==> src/rtl/hazard_bubble_ctrl_pkg.sv <==
`default_nettype none
// ============================================================================
// Module   : hazard_bubble_ctrl_pkg
// Brief    : Shared control-bundle bit map, widths and FSM encoding.
// Revision : 1.0
// ============================================================================
package hazard_bubble_ctrl_pkg;

    localparam int CTRL_W = 11;
    localparam int REG_W  = 5;

    // Control bundle bit map, MSB first: BRANCH .. ALUOP[1:0]
    localparam int IDX_ALUOP_LO = 0;
    localparam int IDX_ALUOP_HI = 1;
    localparam int IDX_PCSEL    = 2;
    localparam int IDX_RETURN   = 3;
    localparam int IDX_REGWRITE = 4;
    localparam int IDX_ALUSRC   = 5;
    localparam int IDX_MEMWRITE = 6;
    localparam int IDX_MEMTOREG = 7;
    localparam int IDX_MEMREAD  = 8;
    localparam int IDX_JUMP     = 9;
    localparam int IDX_BRANCH   = 10;

    typedef enum logic [0:0] {
        ST_RUN     = 1'b0,
        ST_MC_WAIT = 1'b1
    } hz_state_t;

endpackage
`default_nettype wire

==> src/rtl/hazard_bubble_ctrl_if.sv <==
`default_nettype none
// ============================================================================
// Module   : hazard_bubble_ctrl_if
// Brief    : ID-side inputs and ID/EX / fetch-control outputs of the hazard unit.
// Revision : 1.0
// ============================================================================
interface hazard_bubble_ctrl_if #(
    parameter int CTRL_W = hazard_bubble_ctrl_pkg::CTRL_W,
    parameter int REG_W  = hazard_bubble_ctrl_pkg::REG_W,
    parameter int BCNT_W = 16
);
    logic [CTRL_W-1:0] id_ctrl;
    logic [REG_W-1:0]  id_rd;
    logic [REG_W-1:0]  id_rs1;
    logic [REG_W-1:0]  id_rs2;
    logic              id_use_rs1;
    logic              id_use_rs2;
    logic              id_mc;
    logic              ex_redirect;
    logic [CTRL_W-1:0] ex_ctrl;
    logic [REG_W-1:0]  ex_rd;
    logic              pc_write;
    logic              ifid_write;
    logic              ifid_flush;
    logic              mc_busy;
    logic [BCNT_W-1:0] bubble_cnt;

    modport master (
        output id_ctrl, id_rd, id_rs1, id_rs2, id_use_rs1, id_use_rs2, id_mc, ex_redirect,
        input  ex_ctrl, ex_rd, pc_write, ifid_write, ifid_flush, mc_busy, bubble_cnt
    );

    modport slave (
        input  id_ctrl, id_rd, id_rs1, id_rs2, id_use_rs1, id_use_rs2, id_mc, ex_redirect,
        output ex_ctrl, ex_rd, pc_write, ifid_write, ifid_flush, mc_busy, bubble_cnt
    );
endinterface
`default_nettype wire

==> src/rtl/hazard_lu_detect.sv <==
`default_nettype none
// ============================================================================
// Module   : hazard_lu_detect
// Brief    : Combinational load-use compare between the EX load and ID sources.
// Revision : 1.0
// ============================================================================
module hazard_lu_detect #(
    parameter int REG_W = hazard_bubble_ctrl_pkg::REG_W
) (
    input  wire             ex_memread,
    input  wire [REG_W-1:0] ex_rd,
    input  wire [REG_W-1:0] id_rs1,
    input  wire [REG_W-1:0] id_rs2,
    input  wire             id_use_rs1,
    input  wire             id_use_rs2,
    output logic            lu
);
    logic w_rs1_hit;
    logic w_rs2_hit;

    // x0 never carries a forwarded load value, so it cannot create a hazard
    assign w_rs1_hit = id_use_rs1 && (id_rs1 == ex_rd);
    assign w_rs2_hit = id_use_rs2 && (id_rs2 == ex_rd);
    assign lu        = ex_memread && (ex_rd != '0) && (w_rs1_hit || w_rs2_hit);

endmodule
`default_nettype wire

==> src/rtl/hazard_bubble_ctrl.sv <==
`default_nettype none
// ============================================================================
// Module   : hazard_bubble_ctrl
// Brief    : ID/EX control register owner: load-use stall, multi-cycle hold,
//            redirect squash and saturating bubble counter.
// Revision : 1.0
// ============================================================================
module hazard_bubble_ctrl #(
    parameter int CTRL_W      = hazard_bubble_ctrl_pkg::CTRL_W,
    parameter int MEMREAD_IDX = hazard_bubble_ctrl_pkg::IDX_MEMREAD,
    parameter int REG_W       = hazard_bubble_ctrl_pkg::REG_W,
    parameter int MC_LAT      = 4,
    parameter int BCNT_W      = 16
) (
    input wire clk,
    input wire reset,
    hazard_bubble_ctrl_if.slave bus
);
    import hazard_bubble_ctrl_pkg::*;

    localparam int CNT_W = $clog2(MC_LAT);

    hz_state_t         r_state;
    hz_state_t         w_state_nxt;
    logic [CNT_W-1:0]  r_cnt;
    logic [CNT_W-1:0]  w_cnt_nxt;
    logic [CTRL_W-1:0] r_ex_ctrl;
    logic [REG_W-1:0]  r_ex_rd;
    logic [BCNT_W-1:0] r_bcnt;

    logic w_lu;
    logic w_bubble;
    logic w_issue;
    logic w_pc_write;
    logic w_ifid_write;
    logic w_ifid_flush;
    logic w_mc_busy;

    hazard_lu_detect #(
        .REG_W (REG_W)
    ) u_lu_detect (
        .ex_memread (r_ex_ctrl[MEMREAD_IDX]),
        .ex_rd      (r_ex_rd),
        .id_rs1     (bus.id_rs1),
        .id_rs2     (bus.id_rs2),
        .id_use_rs1 (bus.id_use_rs1),
        .id_use_rs2 (bus.id_use_rs2),
        .lu         (w_lu)
    );

    always_comb begin
        w_state_nxt  = r_state;
        w_cnt_nxt    = r_cnt;
        w_bubble     = 1'b0;
        w_issue      = 1'b0;
        w_pc_write   = 1'b1;
        w_ifid_write = 1'b1;
        w_ifid_flush = 1'b0;
        w_mc_busy    = 1'b0;
        // Reset pins the fetch controls to free-running regardless of ID/EX inputs
        if (reset) begin
            w_state_nxt = ST_RUN;
            w_cnt_nxt   = '0;
        end else if (bus.ex_redirect) begin
            w_ifid_flush = 1'b1;
            w_bubble     = 1'b1;
            w_state_nxt  = ST_RUN;
            w_cnt_nxt    = '0;
        end else if (r_state == ST_MC_WAIT) begin
            w_pc_write   = 1'b0;
            w_ifid_write = 1'b0;
            w_mc_busy    = 1'b1;
            w_cnt_nxt    = r_cnt - 1'b1;
            if (r_cnt == CNT_W'(1)) begin
                w_state_nxt = ST_RUN;
            end
        end else if (w_lu) begin
            w_pc_write   = 1'b0;
            w_ifid_write = 1'b0;
            w_bubble     = 1'b1;
        end else begin
            w_issue = 1'b1;
            // The issue cycle is the first EX cycle, so MC_LAT-1 cycles remain
            if (bus.id_mc) begin
                w_state_nxt = ST_MC_WAIT;
                w_cnt_nxt   = CNT_W'(MC_LAT - 1);
            end
        end
    end

    always_ff @(posedge clk or posedge reset) begin
        if (reset) begin
            r_state <= ST_RUN;
            r_cnt   <= '0;
        end else begin
            r_state <= w_state_nxt;
            r_cnt   <= w_cnt_nxt;
        end
    end

    always_ff @(posedge clk or posedge reset) begin
        if (reset) begin
            r_ex_ctrl <= '0;
            r_ex_rd   <= '0;
        end else if (w_bubble) begin
            r_ex_ctrl <= '0;
            r_ex_rd   <= '0;
        end else if (w_issue) begin
            r_ex_ctrl <= bus.id_ctrl;
            r_ex_rd   <= bus.id_rd;
        end
    end

    always_ff @(posedge clk or posedge reset) begin
        if (reset) begin
            r_bcnt <= '0;
        end else if (w_bubble && (r_bcnt != '1)) begin
            r_bcnt <= r_bcnt + 1'b1;
        end
    end

    assign bus.ex_ctrl    = r_ex_ctrl;
    assign bus.ex_rd      = r_ex_rd;
    assign bus.pc_write   = w_pc_write;
    assign bus.ifid_write = w_ifid_write;
    assign bus.ifid_flush = w_ifid_flush;
    assign bus.mc_busy    = w_mc_busy;
    assign bus.bubble_cnt = r_bcnt;

endmodule
`default_nettype wire

==> src/flat_wrapper.sv <==
// flat-port wrapper written by rule: the top's interface ports become plain ports
module hazard_bubble_ctrl_flat import hazard_bubble_ctrl_pkg::*;
#(
    parameter int CTRL_W      = hazard_bubble_ctrl_pkg::CTRL_W,
    parameter int MEMREAD_IDX = hazard_bubble_ctrl_pkg::IDX_MEMREAD,
    parameter int REG_W       = hazard_bubble_ctrl_pkg::REG_W,
    parameter int MC_LAT      = 4,
    parameter int BCNT_W      = 16
)
  (clk, reset, bus_id_ctrl, bus_id_rd, bus_id_rs1, bus_id_rs2, bus_id_use_rs1, bus_id_use_rs2, bus_id_mc, bus_ex_redirect, bus_ex_ctrl, bus_ex_rd, bus_pc_write, bus_ifid_write, bus_ifid_flush, bus_mc_busy, bus_bubble_cnt);
  hazard_bubble_ctrl_if #(.CTRL_W(CTRL_W), .REG_W(REG_W), .BCNT_W(BCNT_W)) bus_i ();
  input wire clk;
  input wire reset;
  input wire logic [$bits(bus_i.id_ctrl)-1:0] bus_id_ctrl;
  input wire logic [$bits(bus_i.id_rd)-1:0] bus_id_rd;
  input wire logic [$bits(bus_i.id_rs1)-1:0] bus_id_rs1;
  input wire logic [$bits(bus_i.id_rs2)-1:0] bus_id_rs2;
  input wire logic [$bits(bus_i.id_use_rs1)-1:0] bus_id_use_rs1;
  input wire logic [$bits(bus_i.id_use_rs2)-1:0] bus_id_use_rs2;
  input wire logic [$bits(bus_i.id_mc)-1:0] bus_id_mc;
  input wire logic [$bits(bus_i.ex_redirect)-1:0] bus_ex_redirect;
  output wire logic [$bits(bus_i.ex_ctrl)-1:0] bus_ex_ctrl;
  output wire logic [$bits(bus_i.ex_rd)-1:0] bus_ex_rd;
  output wire logic [$bits(bus_i.pc_write)-1:0] bus_pc_write;
  output wire logic [$bits(bus_i.ifid_write)-1:0] bus_ifid_write;
  output wire logic [$bits(bus_i.ifid_flush)-1:0] bus_ifid_flush;
  output wire logic [$bits(bus_i.mc_busy)-1:0] bus_mc_busy;
  output wire logic [$bits(bus_i.bubble_cnt)-1:0] bus_bubble_cnt;
  assign bus_i.id_ctrl = bus_id_ctrl;
  assign bus_i.id_rd = bus_id_rd;
  assign bus_i.id_rs1 = bus_id_rs1;
  assign bus_i.id_rs2 = bus_id_rs2;
  assign bus_i.id_use_rs1 = bus_id_use_rs1;
  assign bus_i.id_use_rs2 = bus_id_use_rs2;
  assign bus_i.id_mc = bus_id_mc;
  assign bus_i.ex_redirect = bus_ex_redirect;
  assign bus_ex_ctrl = bus_i.ex_ctrl;
  assign bus_ex_rd = bus_i.ex_rd;
  assign bus_pc_write = bus_i.pc_write;
  assign bus_ifid_write = bus_i.ifid_write;
  assign bus_ifid_flush = bus_i.ifid_flush;
  assign bus_mc_busy = bus_i.mc_busy;
  assign bus_bubble_cnt = bus_i.bubble_cnt;
  hazard_bubble_ctrl #(.CTRL_W(CTRL_W), .MEMREAD_IDX(MEMREAD_IDX), .REG_W(REG_W), .MC_LAT(MC_LAT), .BCNT_W(BCNT_W)) u_core (.clk(clk), .reset(reset), .bus(bus_i));
endmodule
==> config.mk <==
export PLATFORM = ihp-sg13g2
export DESIGN_NAME = hazard_bubble_ctrl_flat
export DESIGN_NICKNAME = d
export VERILOG_FILES = /design/src/rtl/hazard_bubble_ctrl_pkg.sv /design/src/rtl/hazard_bubble_ctrl_if.sv /design/src/rtl/hazard_lu_detect.sv /design/src/rtl/hazard_bubble_ctrl.sv /design/src/flat_wrapper.sv
export SDC_FILE = /design/constraint.sdc
export NUM_CORES = 1
export LEC_CHECK = 0
export BUFFER_PORTS_ARGS = -buffer_cell sg13g2_buf_2
export CAP_MARGIN = 20
export CORE_AREA = 24 24 105 147
export DETAILED_ROUTE_END_ITERATION = 10
export DIE_AREA = 0 0 129 171
export SYNTH_ARGS = -nofsm -noshare
export SYNTH_HDL_FRONTEND = slang
export SYNTH_HIERARCHICAL = 1
export SYNTH_SLANG_ARGS = --single-unit
export TNS_END_PERCENT = 50
==> constraint.sdc <==
create_clock -name clk -period 2.4 [get_ports clk]
set_clock_uncertainty 0.1 [all_clocks]
set_input_delay 0.6 -clock clk [delete_from_list [all_inputs] [get_ports clk]]
set_output_delay 0.6 -clock clk [all_outputs]
set_load 0.02 [all_outputs]
==> results.ini <==
[worst_setup_path]
cp-start-kind=input port
cp_max_fo=5
critPathArrivalTime_ps=1450
ff2ff_path_depth=8
critical_path_class=in2out
cpMostUsedCell=buf_2
max_stage_delay_ps=190
slowest_stage=a21oi_1
path_cells=buf_2 -> xor2_1 -> nor4_2 -> nand3_1 -> a21oi_1 -> o21ai_1 -> buf_2
required_ps=1700
worstSetupEndpointType=output port

[yosys]
synthTopCellsByArea=dfrbpq_1 (52%), o21ai_1 (6.3%), xor2_1 (6.2%)
yosysSeqAreaShare=0.522
synth_ff_type=dfrbpq_1
synthesis.area_um2=3290
syn_inst=192
synthesis.nets=224
ys_ff_latch=35
yosys.cell_types.count=28
yosys.area.top_type_share=0.522
synth_warnings=5
yosysTopAreaCell=dfrbpq_1
syn_avg_cell_area_um2=17.1

[sta]
final.min_clock_period_ps=2150
tightest_slew_ps=376
setup_tns_ps=0
max_freq_mhz=464
finalWorstSetupSlack_ps=247
maxSlewHeadroom=0.850
slew_viol_final=0
setup_viol=0
hold_violations=0
rsz0062_at_grt=no
period_share=0.897
drv_fanout=0

[route]
routedWlPerCell_um=25.8
avgViaCountPerCell=5.61
routed_wl_mm=7.23
drt_iter0_drc=61
vias=1572
ant_nets=0
dr.pass1.iters=4
drt_drc_violations_left=0

[run]
max_cap_violations=0

[place]
pre_cts_slack_ps=191
gp_congestion=0.516
dp.final_hpwl_mm=5.91
port_buffers=67

[power]
p_per_area_nw_per_um2=348
internal_power_mw=1.12
vdd_drop_max_mv=3.01
p_leak_nw=350
total_power_mw=1.42
p_comb_frac=0.156
swShare=0.214
power_frac_seq=0.648
p_switching_mw=0.305
p_clk_frac=0.197

[hold_path]
hold_depth=2
hp-class=reg2reg

[global_routing]
antenna_found_initial=0
grt_overflow=0
grt_pass1_vias=1563
grt_usage=0.0459
grt_max_degree=9
grt_pass1_wl_mm=10.5

[layout]
n_antenna_cell=0
utilization=0.433
final_common_cell=buf_2
final_nets=309
final_cell_mix=buf_2 (68), dfrbpq_1 (35), inv_1 (26), o21ai_1 (23), nand3_1 (21)
drive_gt1_frac=0.296
syn2layout_area_growth_pct=24.6

[outcome]
status=finished, final reports clean

[clock_tree]
tritoncts=done
holdBufCountCts=0
cts-root-buf=buf_4
clockBufferDepth=2
postCtsSetupRepairBufs=0
clk_pin_slew_worst_paths_ps=40
numCtsBuffers=9
h-tree-depth=3
cts_resized=0
clkLatencyLatePin_ps=230
cts.sinks=35

[floorplanning]
num_tap_cells=0
die_width_um=129
dieArea_um2=22100
fp-row-count=31
core_area_um2=9450
die_h_um=171
io_pins=68
initial_core_util=0.348

flip-flops by register name (all words and copies together), names as in the netlist:
name                   flops
u_core/bus.ex_rd           5
u_core/bus.bubble_cnt     16
u_core/r_state             1
u_core/bus.ex_ctrl        11
u_core/r_cnt               2
synthesized netlist by cell type, drive strengths merged, types with 4 or more instances:
master and number:
nor3 4, nand3 21, xnor2 4, dfrbpq 35, a21oi 11, buf 8, nand4 4, and2 6
xor2 14, o21ai 23, mux2 4, nor2 5, nor4 10, nand2b 7, inv 21, nand2 5
layout make-up:
cell class	count	area (µm²)
Clock buffer	9	131
Clock inverter	5	27.2
Fill cell	598	5350
Inverter	21	114
Multi-Input combinational cell	128	1390
Sequential cell	35	1710
Timing Repair Buffer	82	719
worst max-delay path: cells and delay by family:
| kind | cells | cell delay (ps) |
|---|---|---|
| AO/OA/AOI/OAI | 2 | 300 |
| AND/OR/NAND/NOR | 2 | 260 |
| buffers and inverters | 2 | 180 |
| XOR/XNOR | 1 | 110 |
power by group through the flow:
stage	logic, mW	registers, mW	clock network [mW]
3_3_place_gp	0.223	0.933	0
6_report	0.222	0.923	0.280
2_1_floorplan	0.0896	0.963	0
5_1_grt	0.248	0.932	0.310
4_1_cts	0.228	0.924	0.286
3_5_place_dp	0.230	0.931	0
final timing paths:
path | startpoint | to | slack (ps)
worst max register to register | u_core/bus.ex_rd[2]$_DFFE_PP0P_ | u_core/bus.bubble_cnt[14]$_DFFE_PP0P_ | 620
worst min-delay path | u_core/bus.ex_ctrl[7]$_DFFE_PP0P_ | u_core/bus.ex_ctrl[7]$_DFFE_PP0P_ | 200
max in group asynchronous | reset | u_core/bus.ex_ctrl[3]$_DFFE_PP0P_ | 1080
worst min register to register | u_core/bus.ex_ctrl[7]$_DFFE_PP0P_ | u_core/bus.ex_ctrl[7]$_DFFE_PP0P_ | 200
worst max-delay path | bus_id_rs1[4] | bus_pc_write | 250
min in group asynchronous | reset | u_core/r_cnt[1]$_DFFE_PP0P_ | 580
metrics by stage:
| step | hold WS, ps | cells | cell area, µm² |
|---|---|---|---|
| after detailed placement | 189 | 266 | 3940 |
| after CTS | 204 | 280 | 4100 |
| after global routing | 224 | 280 | 4100 |
| after global placement | 188 | 266 | 3940 |
| after floorplan | 225 | 192 | 3290 |
| final | 202 | 280 | 4100 |
cells by family after synthesis:
kind of cell,share of synthesized area
AND/OR/NAND/NOR,0.224
AO/OA/AOI/OAI,0.0977
flip-flops,0.522
buffers and inverters,0.0557
XOR/XNOR,0.0795
multiplexers,0.0221
layer usage:
metal / track usage / vias to the layer above / routed length, µm
Metal5: 0 / - / 0
Metal4: 0 / 0 / 132
Metal3: 0.0618 / 27 / 2840
Metal2: 0.129 / 685 / 4250
Metal1: - / 860 / -
Power figures use the tool's default switching activity.
